`config.mk`:
```
export PLATFORM = asap7
export DESIGN_NAME = sync_fifo_thresh
export DESIGN_NICKNAME = d
export VERILOG_FILES = /design/src/rtl/sync_fifo_thresh.sv
export SDC_FILE = /design/constraint.sdc
export NUM_CORES = 1
export LEC_CHECK = 0
export BUFFER_PORTS_ARGS = -buffer_cell BUFx2_ASAP7_75t_R
export CAP_MARGIN = 15
export CORE_ASPECT_RATIO = 1.25
export CORE_UTILIZATION = 54
export CORNER = BC
export DETAILED_ROUTE_END_ITERATION = 6
export GPL_ROUTABILITY_DRIVEN = 1
export HOLD_SLACK_MARGIN = 3.0
export PLACE_DENSITY = 0.76
export SYNTH_ARGS = -nofsm -noshare
export SYNTH_HDL_FRONTEND = slang
export SYNTH_SLANG_ARGS = --single-unit
```
`constraint.sdc`:
```
# times in ps, capacitances in fF
create_clock -name CLK -period 330 [get_ports CLK]
set_input_delay 66 -clock CLK [delete_from_list [all_inputs] [get_ports CLK]]
set_output_delay 66 -clock CLK [all_outputs]
set_load 10 [all_outputs]
```
`src/rtl/sync_fifo_thresh.sv`:
```
// rtl/sync_fifo_thresh.sv - single-clock FIFO with occupancy count, almost-full/empty flags and read-valid strobe
// Optional sticky OVERFLOW/UNDERFLOW flags with ERR_CLR when SYNC_FIFO_ERR_EN is defined.
module sync_fifo_thresh #(
  parameter int DATA_WIDTH    = 8,
  parameter int ADDR_WIDTH    = 4,
  parameter int FIFO_DEPTH    = 16,
  parameter int AFULL_THRESH  = 12,
  parameter int AEMPTY_THRESH = 4
) (
  input  logic                  CLK,
  input  logic                  RST_N,
  input  logic                  W_EN,
  input  logic [DATA_WIDTH-1:0] DATA_IN,
  input  logic                  R_EN,
  output logic [DATA_WIDTH-1:0] DATA_OUT,
  output logic                  DATA_VALID,
  output logic                  FULL,
  output logic                  EMPTY,
  output logic                  ALMOST_FULL,
  output logic                  ALMOST_EMPTY,
  output logic [ADDR_WIDTH:0]   COUNT
`ifdef SYNC_FIFO_ERR_EN
  ,
  input  logic                  ERR_CLR,
  output logic                  OVERFLOW,
  output logic                  UNDERFLOW
`endif
);

  localparam logic [ADDR_WIDTH:0] PTR_ONE = (ADDR_WIDTH+1)'(1);
  localparam logic [ADDR_WIDTH:0] AF_LVL  = (ADDR_WIDTH+1)'(AFULL_THRESH);
  localparam logic [ADDR_WIDTH:0] AE_LVL  = (ADDR_WIDTH+1)'(AEMPTY_THRESH);

  generate
    if (FIFO_DEPTH != (1 << ADDR_WIDTH)) begin : g_bad_depth
      $fatal(1, "sync_fifo_thresh: FIFO_DEPTH must equal 2**ADDR_WIDTH");
    end
    if (AFULL_THRESH < 1 || AFULL_THRESH > FIFO_DEPTH) begin : g_bad_afull
      $fatal(1, "sync_fifo_thresh: AFULL_THRESH out of range");
    end
    if (AEMPTY_THRESH < 0 || AEMPTY_THRESH > FIFO_DEPTH - 1) begin : g_bad_aempty
      $fatal(1, "sync_fifo_thresh: AEMPTY_THRESH out of range");
    end
  endgenerate

  logic [DATA_WIDTH-1:0] mem [FIFO_DEPTH];
  logic [ADDR_WIDTH:0]   wptr;
  logic [ADDR_WIDTH:0]   rptr;
  logic                  wr_ok;
  logic                  rd_ok;

  // Status is a pure decode of the registered pointers, so it settles once per edge.
  always_comb begin
    COUNT        = wptr - rptr;
    EMPTY        = (wptr == rptr);
    FULL         = (wptr[ADDR_WIDTH] != rptr[ADDR_WIDTH]) &&
                   (wptr[ADDR_WIDTH-1:0] == rptr[ADDR_WIDTH-1:0]);
    ALMOST_FULL  = (COUNT >= AF_LVL);
    ALMOST_EMPTY = (COUNT <= AE_LVL);
    wr_ok        = W_EN & ~FULL;
    rd_ok        = R_EN & ~EMPTY;
  end

  always_ff @(posedge CLK) begin
    if (wr_ok) begin
      mem[wptr[ADDR_WIDTH-1:0]] <= DATA_IN;
    end
  end

  always_ff @(posedge CLK or negedge RST_N) begin
    if (!RST_N) begin
      wptr       <= '0;
      rptr       <= '0;
      DATA_OUT   <= '0;
      DATA_VALID <= 1'b0;
    end else begin
      if (wr_ok) begin
        wptr <= wptr + PTR_ONE;
      end
      if (rd_ok) begin
        rptr       <= rptr + PTR_ONE;
        DATA_OUT   <= mem[rptr[ADDR_WIDTH-1:0]];
        DATA_VALID <= 1'b1;
      end else begin
        DATA_VALID <= 1'b0;
      end
    end
  end

`ifdef SYNC_FIFO_ERR_EN
  // A new error on the same edge as ERR_CLR must not be lost, so set has priority.
  always_ff @(posedge CLK or negedge RST_N) begin
    if (!RST_N) begin
      OVERFLOW  <= 1'b0;
      UNDERFLOW <= 1'b0;
    end else begin
      if (W_EN & FULL) begin
        OVERFLOW <= 1'b1;
      end else if (ERR_CLR) begin
        OVERFLOW <= 1'b0;
      end
      if (R_EN & EMPTY) begin
        UNDERFLOW <= 1'b1;
      end else if (ERR_CLR) begin
        UNDERFLOW <= 1'b0;
      end
    end
  end
`endif

endmodule

```
# Word-level counts from Yosys, hierarchy flattened
# Memory sizes are Yosys's and may differ from the RTL's. A register that Yosys moved wholly into a read port is not among the register bits.
# Cells that the tools add are included.
totals:
  memories: 1
  out_inout_bits: 18
  word_cells: 21
  reg_bits: 11
  ramBits: 128
  in_bits: 12
classes:
  n_lt_le_gt_ge: 2
  eq_ne: 3
  n_reduce_logical: 2
  addsub: 3
  bitwise_logic: 4
  mux: 3
mem_list:
  columns: ["name", "depth", "width", "read_ports", "rd_ports_with_merged_regs", "write_ports", "line", "text"]
  rows:
  - ["mem", 16, 8, 1, 1, 1, "46", "logic [DATA_WIDTH-1:0] mem [FIFO_DEPTH];"]
ops:
  columns: ["operator", "count"]
  rows:
  - ["$add A5 B1 Y5 const B", 2]
  - ["$eq A5 B5 Y1", 1]
  - ["$ge A5 B4 Y1 const B", 1]
  - ["$le A5 B3 Y1 const B", 1]
  - ["$sub A5 B5 Y5", 1]
  - ["$eq A4 B4 Y1", 1]
  - ["$mux W1", 3]
  - ["$and A1 B1 Y1", 2]
  - ["$not A1 Y1", 2]
  - ["$logic_and A1 B1 Y1", 1]
  - ["$logic_not A1 Y1", 1]
  - ["$ne A1 B1 Y1", 1]

# Longest topological paths before layout
# Gate-level depths: netlist (run 1).
depth:
  depth_word: 6
  ltp_mapped: 10
  mapped_depth_nobuf: 7

# Least setup slack after synthesis (run 1)
# OpenSTA, ideal clock, no wires.
synth_path:
  path_kind: "reg-to-output"
  startpoint: "reg rptr[0]"
  endpoint: "out ALMOST_EMPTY"
  path_buffers: 3
  setup_slack_ps: -25.2
  t_arrival_ps: 289.2
  path_stages_with_launch: 11
  required_time_ps: 264.0
  path_cell_list: "DFFASRHQNx1 -> BUFx6f -> INVx1 -> BUFx2 -> BUFx2 -> AND2x2 -> FAx1 -> MAJx2 -> MAJx2 -> XNOR2x2 -> AOI211x1"
synth_between:
  elab_chain_len: 2
synth_rtl:
  columns: ["element", "line", "text"]
  rows:
  - ["start: declaration", "48", "logic [ADDR_WIDTH:0] rptr;"]
  - ["start signal: assignment", "81", "rptr <= rptr + PTR_ONE;"]
  - ["$sub A5 B5 Y5", "54", "COUNT = wptr - rptr;"]
  - ["via COUNT[4]", "21", "output logic [ADDR_WIDTH:0] COUNT"]
  - ["$le A5 B3 Y1", "59", "ALMOST_EMPTY = (COUNT <= AE_LVL);"]
  - ["end: declaration", "20", "output logic ALMOST_EMPTY,"]
# The timed path passes the listed nets, and every way through them passes these cells.

# Worst setup path after layout (run 1)
layout_path:
  startpoint: "reg rptr[0]"
  endpoint: "out ALMOST_FULL"
layout_between:
  elab_chain_len: 2
layout_rtl:
  columns: ["element", "line", "text"]
  rows:
  - ["$sub A5 B5 Y5", "54", null]
  - ["$ge A5 B4 Y1", "58", "ALMOST_FULL = (COUNT >= AF_LVL);"]
  - ["end: declaration", "19", "output logic ALMOST_FULL,"]
# Every way passes these cells.

==> results of run 1 <==
[report_power, final]
part / total [µW] / internal, µW / switching [µW]
Clock: 755 / 489 / 266
Sequential: 1580 / 1320 / 264
Combinational: 2340 / 1140 / 1200
Total: 4680 / 2950 / 1730
[what timing repair did]
item	4_1_cts	5_1_grt
setup buffers	3	6
gates resized for setup	3	3
cloned	1	0
setup endpoints to repair	4	4
pin swaps	1	0
hold buffers	0	0
[worst max-delay path, cell delays in order (launching register included)]
cell and delay [ps]:
DFFASRHQNx1 48, INVx3 9, AND2x4 16, FAx1 19
MAJx2 24, MAJx2 17, XNOR2x2 27, AO21x1 18
BUFx6f 17
[per-stage QoR]
step / setup WS [ps] / util / hold slack, ps
finish: 5.660 / 0.5846 / 12.10
global route: -4.219 / 0.5846 / 10.39
CTS: -3.033 / 0.5812 / 11.48
detailed placement: 48.41 / 0.5475 / 35.21
global placement: 50.06 / 0.5475 / 34.82
floorplan: 0.09279 / - / 33.99
[worst max path at each step]
stage                              end  slack [ps]  cells past startpoint
after global placement     ALMOST_FULL          50                      7
after CTS                  ALMOST_FULL          -3                      8
after global routing       ALMOST_FULL          -4                      8
after floorplan           ALMOST_EMPTY        0.09                     10
final                      ALMOST_FULL           6                      8
after detailed placement   ALMOST_FULL          48                      7
[synth_stat cells (all sizes together), types with 3 or more instances]
cell       number
AND3           28
AND2           31
XNOR2          11
INV            54
AOI22           8
AND4            5
AOI21           8
DFFASRHQN      19
OA21           21
OR3             3
AO21          136
AO22            3
BUF            64
OAI21           6
DFFHQN        128
OA33            4
NOR2          104
XOR2            7
OR2             9
OA31            3
NAND3           3
NAND2          63
OA211          44
OR4             3
[flip-flops by register name, indices dropped and copies added, names as in the netlist]
register    count
DATA_VALID      1
mem           128
wptr            5
DATA_OUT        8
rptr            5
[logic make-up after synthesis]
logic type,share of synthesized area
xor gates and xnor gates,0.02760
AOI/OAI and AO/OA,0.2340
buffers and inverters,0.09196
other,0.0004161
adders and majority gates,0.004438
DFF,0.4236
and+or+nand+nor,0.2180
[layer usage]
layer,wire (µm),vias to the layer above
M5,60,0
M7,0,-
M2,700,3680
M4,196,43
M6,0,0
M1,-,2597
M3,1058,380
[layout make-up]
cell class                      instances  area share
Clock buffer                           27     0.05128
Clock inverter                          4    0.002610
Inverter                               54     0.02205
Multi-Input combinational cell        509      0.4569
Sequential cell                       147      0.3985
Tap cell                              114     0.02975
Tie cell                               19    0.007437
Timing Repair Buffer                   44     0.03145
==> summary.md, run 1 <==
| Metric | Value |
|---|---|
| Worst rel slew slack | `0.4820` |
| Cells after DPL | `877` |
| First-pass GRT wire length | `3169 µm` |
| Pwr/cell area | `41880 mW/mm²` |
| Endpoints failing hold | `0` |
| CP Capture Type | `output pin` |
| CP Launch Point | `rptr[0]$_DFFE_PN0P_` |
| Root Buffer | `BUFx4` |
| Crit Reg-Reg Startpoint | `wptr[0]$_DFFE_PN0P_` |
| Layout cell share with drive strength beyond 1 | `0.3047` |
| Max VDD drop | `9.492 mV` |
| Placed Area | `104.7 µm²` |
| Starting DRC count in detailed routing | `152` |
| Post-Syn Instances | `774` |
| Final wirelength | `2016 µm` |
| Minimum clock period | `324.3 ps` |
| Vias in the first global route | `6209` |
| Overall power | `4679 µW` |
| # rows | `57` |
| Vias/cell | `7.298` |
| Area contributors post-synth | `DFFHQNx1 (36%), AO21x1 (9.6%), NOR2x1 (8.3%)` |
| Diodes inserted | `0` |
| Clock Latency Late Sink | `63 ps` |
| Filler instances | `926` |
| Cell Count, Final, Fillers Out | `918` |
| Worst hold path type | `in -> async` |
| Post-synth ARST share | `0.1293` |
| RePlAce Congestion | `0.5875` |
| Synthesized flop and latch total | `147` |
| Arrival time of the worst setup path | `258 ps` |
| GRT Max-Usage Layer | `M3` |
| Total gr overflow | `0` |
| CP required | `264 ps` |
| Initial Utilization | `0.5500` |
| Most frequent cells in the layout | `DFFHQNx1 (128), AO21x1 (115), NOR2x1 (100)` |
| CTS tree | `built` |
| Clk buf depth | `2` |
| # port buffers | `29` |
| Grt M3 use | `0.2158` |
| Clock sinks | `147` |
| TritonCTS buffer count | `17` |
| Final Net Count | `805` |
| FF-to-FF End | `mem[13][6]$_DFFE_PP_` |
| Setup_tns | `0 ps` |
| Most common cell after layout, fill and taps aside | `DFFHQNx1` |
| Vias | `6700` |
| Post-route cell area | `111.7 µm²` |
| Fmax | `3.083 GHz` |
| R2r setup slk | `66 ps` |
| Layout area overhead | `6.296%` |
| Register area | `44.53 µm²` |
| Top_reg_cell synth | `DFFHQNx1` |
| Max Cap Viol | `0` |
| Avg Inst Size Synth | `0.1358 µm²` |
| Clock transition at path regs | `12 ps` |
| Synth warnings | `1` |
| DRC | `0` |
| Kind of critical path | `reg -> out` |
| Post-DRT Antenna Nets | `0` |
| Fin Clk Skew | `5.055 ps` |
| R2R depth | `6` |
| Post-synthesis cell area | `105.1 µm²` |
| Final worst-path cycle share | `0.9828` |
| Post-DR wirelength/cell | `2.196 µm` |
| RSZ-0062 raised after global routing | `true` |
| Cell accounting for the most synthesized area | `DFFHQNx1` |
| Leakage | `0.06682 µW` |
| Post-synthesis sequential area ratio | `0.4236` |
| M4 usage | `0.02743` |
| Outcome | `finished clean` |
| Peak fanout along the critical path | `3` |
| Largest net degree at the start of global routing | `61` |
| Worst setup SP type | `register` |
| DR pass1 iterations | `4` |
| CORE AREA | `191.1 µm²` |
| M2 usage in global routing | `0.2072` |
| Area of the multi-input gates | `51.06 µm²` |
| Die height | `17.60 µm` |
| Die Width | `14.48 µm` |
| DP HPWL | `1376 µm` |
| Slew Viols, Final | `0` |
| H-tree depth | `4` |
| Worst-Margin Slew | `165.8 ps` |
| Io pins | `30` |
| Top cell type's share of synthesized area | `0.3551` |
| GRT Total Usage | `0.09885` |
| Total die area | `254.8 µm²` |
| Cell variety after synth | `42` |
| Final Setup Violations | `0` |
Note: power is estimated with default switching activity, not from simulation.
==> run 2, diff against run 1 <==
--- a/config.mk
+++ b/config.mk
@@ -13,7 +13,7 @@
 export DETAILED_ROUTE_END_ITERATION = 6
 export GPL_ROUTABILITY_DRIVEN = 1
 export HOLD_SLACK_MARGIN = 3.0
-export PLACE_DENSITY = 0.76
+export PLACE_DENSITY = 0.79
 export SYNTH_ARGS = -nofsm -noshare
 export SYNTH_HDL_FRONTEND = slang
 export SYNTH_SLANG_ARGS = --single-unit
==> constraint.sdc (replaced) <==
# times in ps, capacitances in fF
create_clock -name CLK -period 290 [get_ports CLK]
set_input_delay 58 -clock CLK [delete_from_list [all_inputs] [get_ports CLK]]
set_output_delay 58 -clock CLK [all_outputs]
set_load 10 [all_outputs]
==> run 2 against run 1 <==
Clock skew fell by 0.65 ps. Final area rose by 1.7%. Largest power group unchanged. Final cell count rose by 1.9%. Power rose by 16%. Via count rose by 0.91%. Sequential power rose by 14%. Global-route usage fell by 0.085 points. The run now ends with negative setup slack unresolved.
==> summary.md, run 2 (synthesis results as in run 1) <==
| Metric | Value |
|---|---|
| Outcome | `finished, violations left` |
| Violated checks | `negative setup slack` |
| Worst-Margin Slew | `172.6 ps (+6.876 ps)` |
| WHS | `14.07 ps (+1.976 ps)` |
| Post-DRT Antenna Nets | `0 (unchanged)` |
| WL M2 | `699 µm (-0.14%)` |
| Cell Count, Final, Fillers Out | `935 (+1.9%)` |
| # port buffers | `29 (unchanged)` |
| DP HPWL | `1397 µm (+1.5%)` |
| Worst setup SP type | `register` |
| Place WS | `14.32 ps (-34.09 ps)` |
| Starting DRC count in detailed routing | `205 (+35%)` |
| Max Cap Viol | `0 (unchanged)` |
| Io pins | `30 (unchanged)` |
| Layout area overhead | `8.100%` |
| Vias/cell | `7.231 (-0.92%)` |
| Arrival time of the worst setup path | `262 ps (+4 ps)` |
| Peak fanout along the critical path | `3 (unchanged)` |
| Sw Pwr | `1984 µW (+15%)` |
| Vias | `6761 (+0.91%)` |
| GRT Total Usage | `0.09800 (-0.0008457)` |
| CORE AREA | `191.1 µm² (unchanged)` |
| CP required | `232 ps (-32 ps)` |
| Seq pwr share | `0.332 (-0.006)` |
| First-pass GRT wire length | `3135 µm (-1.1%)` |
| CP Capture Type | `output pin` |
| Final wirelength | `2007 µm (-0.45%)` |
| Diodes inserted | `0 (unchanged)` |
| Most frequent cells in the layout | `DFFHQNx1 (128), AO21x1 (115), NOR2x1 (100)` |
| Final Setup Violations | `4 (+4)` |
| Slew Viols, Final | `0 (unchanged)` |
| Max VDD drop | `10.88 mV (+15%)` |
| Filler instances | `890 (-3.9%)` |
| Pwr/cell area | `47630 mW/mm² (+14%)` |
| RePlAce Congestion | `0.5888 (+0.22%)` |
| H-tree depth | `4 (unchanged)` |
| Cells after DPL | `892 (+1.7%)` |
| Endpoints failing hold | `0 (unchanged)` |
| Layout cell share with drive strength beyond 1 | `0.3228 (+0.01805)` |
| Die height | `17.60 µm (unchanged)` |
| Largest net degree at the start of global routing | `61 (unchanged)` |
| Kind of critical path | `reg -> out` |
| Max reg flops | `128 (unchanged)` |
| DRC | `0 (unchanged)` |
| Comb power frac | `0.503 (+0.003)` |
| Worst setup margin | `-29.90 ps (-35.56 ps)` |
| P_int | `3428 µW (+16%)` |
| Switch share | `0.3666 (-0.002463)` |
| CTS tree | `built` |
| Clk buf depth | `2 (unchanged)` |
| Fmax | `3.126 GHz` |
| Initial Utilization | `0.5500 (unchanged)` |
| Post-DR wirelength/cell | `2.147 µm (-2.3%)` |
| M4 WL post-DR | `174 µm (-11%)` |
| Area of the multi-input gates | `50.96 µm² (-0.20%)` |
| Post-route cell area | `113.6 µm² (+1.7%)` |
| Total die area | `254.8 µm² (unchanged)` |
| Final Net Count | `821 (+2.0%)` |
| Die Width | `14.48 µm (unchanged)` |
| Clock Latency Late Sink | `63 ps (about the same)` |
| Worst hold path type | `in -> async` |
| Most common cell after layout, fill and taps aside | `DFFHQNx1` |
| RSZ-0062 raised after global routing | `true` |
| Routed wl M3 | `1082 µm (+2.3%)` |
| Worst rel slew slack | `0.4605 (-0.02149)` |
| Fin Clk Skew | `4.404 ps (-0.6509 ps)` |
| Register area | `44.53 µm² (unchanged)` |
| Minimum clock period | `319.9 ps` |
| Total gr overflow | `0 (unchanged)` |
| Vias in the first global route | `6135 (-1.2%)` |
| Final worst-path cycle share | `1.103` |
| Clock sinks | `147 (unchanged)` |
| Clk pwr share | `0.165 (+0.004)` |
| Placed Area | `106.1 µm² (+1.3%)` |
| TritonCTS buffer count | `17 (unchanged)` |
| # rows | `57 (unchanged)` |
| Root Buffer | `BUFx4` |
| Leakage | `0.06915 µW (+3.5%)` |
| Clock transition at path regs | `12 ps (about the same)` |
| DR pass1 iterations | `4 (unchanged)` |
## run 2: cell count changes in the layout (fill, tap and decap cells not counted), sizes merged
cell	change
BUF	+16
INV	+2
OR5	-1
## run 2: power by group through the flow
stage / registers (µW) / logic, µW / clock network [µW]
CTS: 1800 / 2690 / 896
global route: 1820 / 2810 / 921
finish: 1800 / 2720 / 893
detailed placement: 1830 / 2590 / 0
global placement: 1820 / 2560 / 0
floorplan: 1790 / 2400 / 0
## run 2: cell type report
| class | count | share of cell area |
|---|---|---|
| clock buffer | 26 | 0.05081 |
| clock inverter | 6 | 0.004747 |
| inverter | 54 | 0.02220 |
| multi-input combinational | 508 | 0.4484 |
| sequential | 147 | 0.3918 |
| tap | 114 | 0.02925 |
| tie | 19 | 0.007313 |
| timing repair buffer | 61 | 0.04542 |
## run 2: timing repair
action                                  CTS  global route
pin swaps                                 6             3
endpoints found under the hold margin     9             0
setup buffers                            10             1
endpoints found under the setup margin    7             6
resized for setup                        15             3
hold buffers                              1             0
## run 2: final timing paths
kind,from,endpoint,slack (ps),cells after the start
worst min-delay path,RST_N,wptr[2]$_DFFE_PN0P_,14,2
min in group CLK,W_EN,wptr[0]$_DFFE_PN0P_,18,3
worst max register to register,rptr[0]$_DFFE_PN0P_,DATA_OUT[4]$_DFFE_PN0P_,7,7
max in group asynchronous,RST_N,wptr[4]$_DFFE_PN0P_,259,2
worst max-delay path,rptr[0]$_DFFE_PN0P_,ALMOST_FULL,-30,8
worst min register to register,mem[5][2]$_DFFE_PP_,mem[5][2]$_DFFE_PP_,36,1
## run 2: stage by stage
step | setup TNS, ps | power, µW | utilization
2_1_floorplan | -61.31 | 4185 | -
3_3_place_gp | 0 | 4381 | 0.5548
3_5_place_dp | 0 | 4417 | 0.5548
4_1_cts | -80.78 | 5380 | 0.5944
5_1_grt | -120.7 | 5548 | 0.5945
6_report | -84.59 | 5412 | 0.5945
## run 2: critical path, cell delays in order, from the launching register on
cell and delay, ps:
DFFASRHQNx1 52, INVx5 7, AND2x4 15, FAx1 21, MAJx2 22, MAJx2 18, XNOR2x2 27, AO21x1 18
BUFx6f 17
## run 2: metal layers
layer  GRT usage  part of all wire  vias to the layer above
M6             0                 0                        0
M4       0.02386             0.087                       39
M2        0.2051              0.35                     3711
M5       0.02541             0.025                        0
M1             -                 -                     2626
M7             0                 0                        -
M3        0.2193              0.54                      385
==> run 3, diff against run 2 <==
--- a/config.mk
+++ b/config.mk
@@ -7,7 +7,6 @@
 export LEC_CHECK = 0
 export BUFFER_PORTS_ARGS = -buffer_cell BUFx2_ASAP7_75t_R
 export CAP_MARGIN = 15
-export CORE_ASPECT_RATIO = 1.25
 export CORE_UTILIZATION = 54
 export CORNER = BC
 export DETAILED_ROUTE_END_ITERATION = 6
==> run 3 against run 2 <==
The flow still finishes with violations (negative setup slack). Critical endpoint unchanged. Final area decreased by 0.26%. Sequential power barely moved. Power up 1.3%.
==> summary.md, run 3 (synthesis results as in run 1) <==
| Metric | Value |
|---|---|
| Cells after DPL | `873 (-2.1%)` |
| Area of the multi-input gates | `51.07 µm² (+0.23%)` |
| Kind of critical path | `reg -> out` |
| Leakage | `0.06909 µW (about the same)` |
| Worst rel slew slack | `0.4581 (-0.002335)` |
| Total gr overflow | `0 (unchanged)` |
| Critical path's top delay family | `adder cells` |
| GRT Total Usage | `0.1043 (+0.006279)` |
| Register area | `44.53 µm² (unchanged)` |
| Worst hold path type | `in -> async` |
| Most frequent cells in the layout | `DFFHQNx1 (128), AO21x1 (115), NOR2x1 (100)` |
| Critical Path Most Common Cell | `MAJx2` |
| CP max-delay cell | `DFFASRHQNx1` |
| Fmax | `3.100 GHz (-0.83%)` |
| Final wirelength | `2101 µm (+4.7%)` |
| Crit Reg-Reg Startpoint | `rptr[0]$_DFFE_PN0P_` |
| DRC | `0 (unchanged)` |
| Post-route cell area | `113.3 µm² (-0.26%)` |
| TritonCTS buffer count | `17 (unchanged)` |
| Minimum clock period | `322.6 ps (+2.668 ps)` |
| # rows | `51 (-11%)` |
| FF-to-FF End | `DATA_OUT[4]$_DFFE_PN0P_` |
| Peak fanout along the critical path | `3 (unchanged)` |
| H-tree depth | `4 (unchanged)` |
| Vias in the first global route | `6380 (+4.0%)` |
| Clock sinks | `147 (unchanged)` |
| Setup_tns | `-103.1 ps (-18.53 ps)` |
| Initial Utilization | `0.5501 (about the same)` |
| Max Cap Viol | `0 (unchanged)` |
| Worst-path cell chain | `INVx5, AND2x4, FAx1, MAJx2, MAJx2, XNOR2x2, AO21x1, BUFx6f` |
| First-pass GRT wire length | `3274 µm (+4.4%)` |
| CTS tree | `built` |
| Die height | `15.95 µm (-9.4%)` |
| Post-DRT Antenna Nets | `0 (unchanged)` |
| Pwr/cell area | `48360 mW/mm² (+1.5%)` |
| R2R depth | `7 (unchanged)` |
| Io pins | `30 (unchanged)` |
| Vias | `6897 (+2.0%)` |
| Diodes inserted | `0 (unchanged)` |
| Clock transition at path regs | `12 ps (about the same)` |
| Place WS | `16.15 ps (+1.827 ps)` |
| Fin Clk Skew | `4.628 ps (+0.2242 ps)` |
| Final Net Count | `815 (-0.73%)` |
| Starting DRC count in detailed routing | `141 (-31%)` |
| Placed Area | `105.2 µm² (-0.80%)` |
| Outcome | `finished, violations left` |
| Worst-Margin Slew | `173.4 ps (+0.7473 ps)` |
| DR pass1 iterations | `4 (unchanged)` |
| Die Width | `15.95 µm (+10%)` |
| Overall power | `5482 µW (+1.3%)` |
| Slew Viols, Final | `0 (unchanged)` |
| Max VDD drop | `17.79 mV (+63%)` |
| Max reg flops | `128 (unchanged)` |
| R2r setup slk | `9 ps (about the same)` |
| Vias/cell | `7.521 (+4.0%)` |
| Worst setup margin | `-32.57 ps (-2.668 ps)` |
| Buf+Inv Stages, Crit Path | `2 (unchanged)` |
| Layout area overhead | `7.822%` |
| Worst setup SP type | `register` |
| Clk buf depth | `2 (unchanged)` |
| Final worst-path cycle share | `1.112 (+0.009199)` |
| Clock Latency Late Sink | `63 ps (about the same)` |
| # port buffers | `29 (unchanged)` |
| CP required | `232 ps (about the same)` |
| DP HPWL | `1409 µm (+0.90%)` |
| Largest net degree at the start of global routing | `61 (unchanged)` |
| Total die area | `254.5 µm² (-0.14%)` |
| Layout cell share with drive strength beyond 1 | `0.3166 (-0.006213)` |
| Violated checks | `negative setup slack` |
| Post-DR wirelength/cell | `2.291 µm (+6.7%)` |
| Cell Count, Final, Fillers Out | `917 (-1.9%)` |
| RePlAce Congestion | `0.6051 (+2.8%)` |
| Slowest stage delay, CP | `53 ps (about the same)` |
| Filler instances | `895 (+0.56%)` |
| CP Capture Type | `output pin` |
| RSZ-0062 raised after global routing | `true` |
| Arrival time of the worst setup path | `265 ps (+3 ps)` |
| Most common cell after layout, fill and taps aside | `DFFHQNx1` |
| Final Setup Violations | `4 (unchanged)` |
| Endpoints failing hold | `0 (unchanged)` |
| CORE AREA | `191.1 µm² (about the same)` |
| Root Buffer | `BUFx4` |
[run 3: timing repair]
item | CTS | global route
resized for setup | 12 | 9
hold buffers | 0 | 1
setup endpoints to repair | 6 | 6
cloned | 3 | 0
pin swaps | 4 | 6
endpoints found under the hold margin | 0 | 2
setup buffers | 6 | 3
[run 3: layout make-up]
class,count,area share
clock buffer,27,0.05377
clock inverter,5,0.004245
inverter,54,0.02213
multi-input combinational,509,0.4506
sequential,147,0.3928
tap,102,0.02624
tie,19,0.007332
timing repair buffer,54,0.04284
[run 3: how the worst max path moves through the flow]
stage	start	end	depth (start not counted)
after floorplan	rptr[0]$_DFFE_PN0P_	ALMOST_EMPTY	10
after global placement	rptr[0]$_DFFE_PN0P_	ALMOST_FULL	8
after detailed placement	wptr[1]$_DFFE_PN0P_	mem[14][3]$_DFFE_PP_	5
after CTS	rptr[0]$_DFFE_PN0P_	ALMOST_FULL	8
after global routing	rptr[0]$_DFFE_PN0P_	ALMOST_FULL	8
final	rptr[0]$_DFFE_PN0P_	ALMOST_FULL	8
[run 3: worst reg2reg max path: stages (launching register included)]
cell         delay (ps)
DFFASRHQNx1          53
BUFx3                22
BUFx3                29
OR2x2                79
OA211x2              29
AOI21x1              11
AND3x1               22
OA31x2               20
[run 3: power by group]
part	switching [µW]	internal, µW
logic	1390	1360
clock network	323	603
registers	303	1500
[run 3: stage by stage]
| step | util | hold WS (ps) |
|---|---|---|
| floorplan | - | 33.99 |
| global placement | 0.5505 | 34.85 |
| detailed placement | 0.5505 | 35.22 |
| CTS | 0.5911 | 4.008 |
| global route | 0.5931 | 14.19 |
| finish | 0.5931 | 15.87 |
[run 3: layer usage]
metal  GRT usage  wire [µm]  share of wire
M7             0          0              0
M6             0          0              0
M5       0.03064         64          0.030
M4       0.02730        253           0.12
M3        0.2086       1018           0.48
M2        0.2418        764           0.36
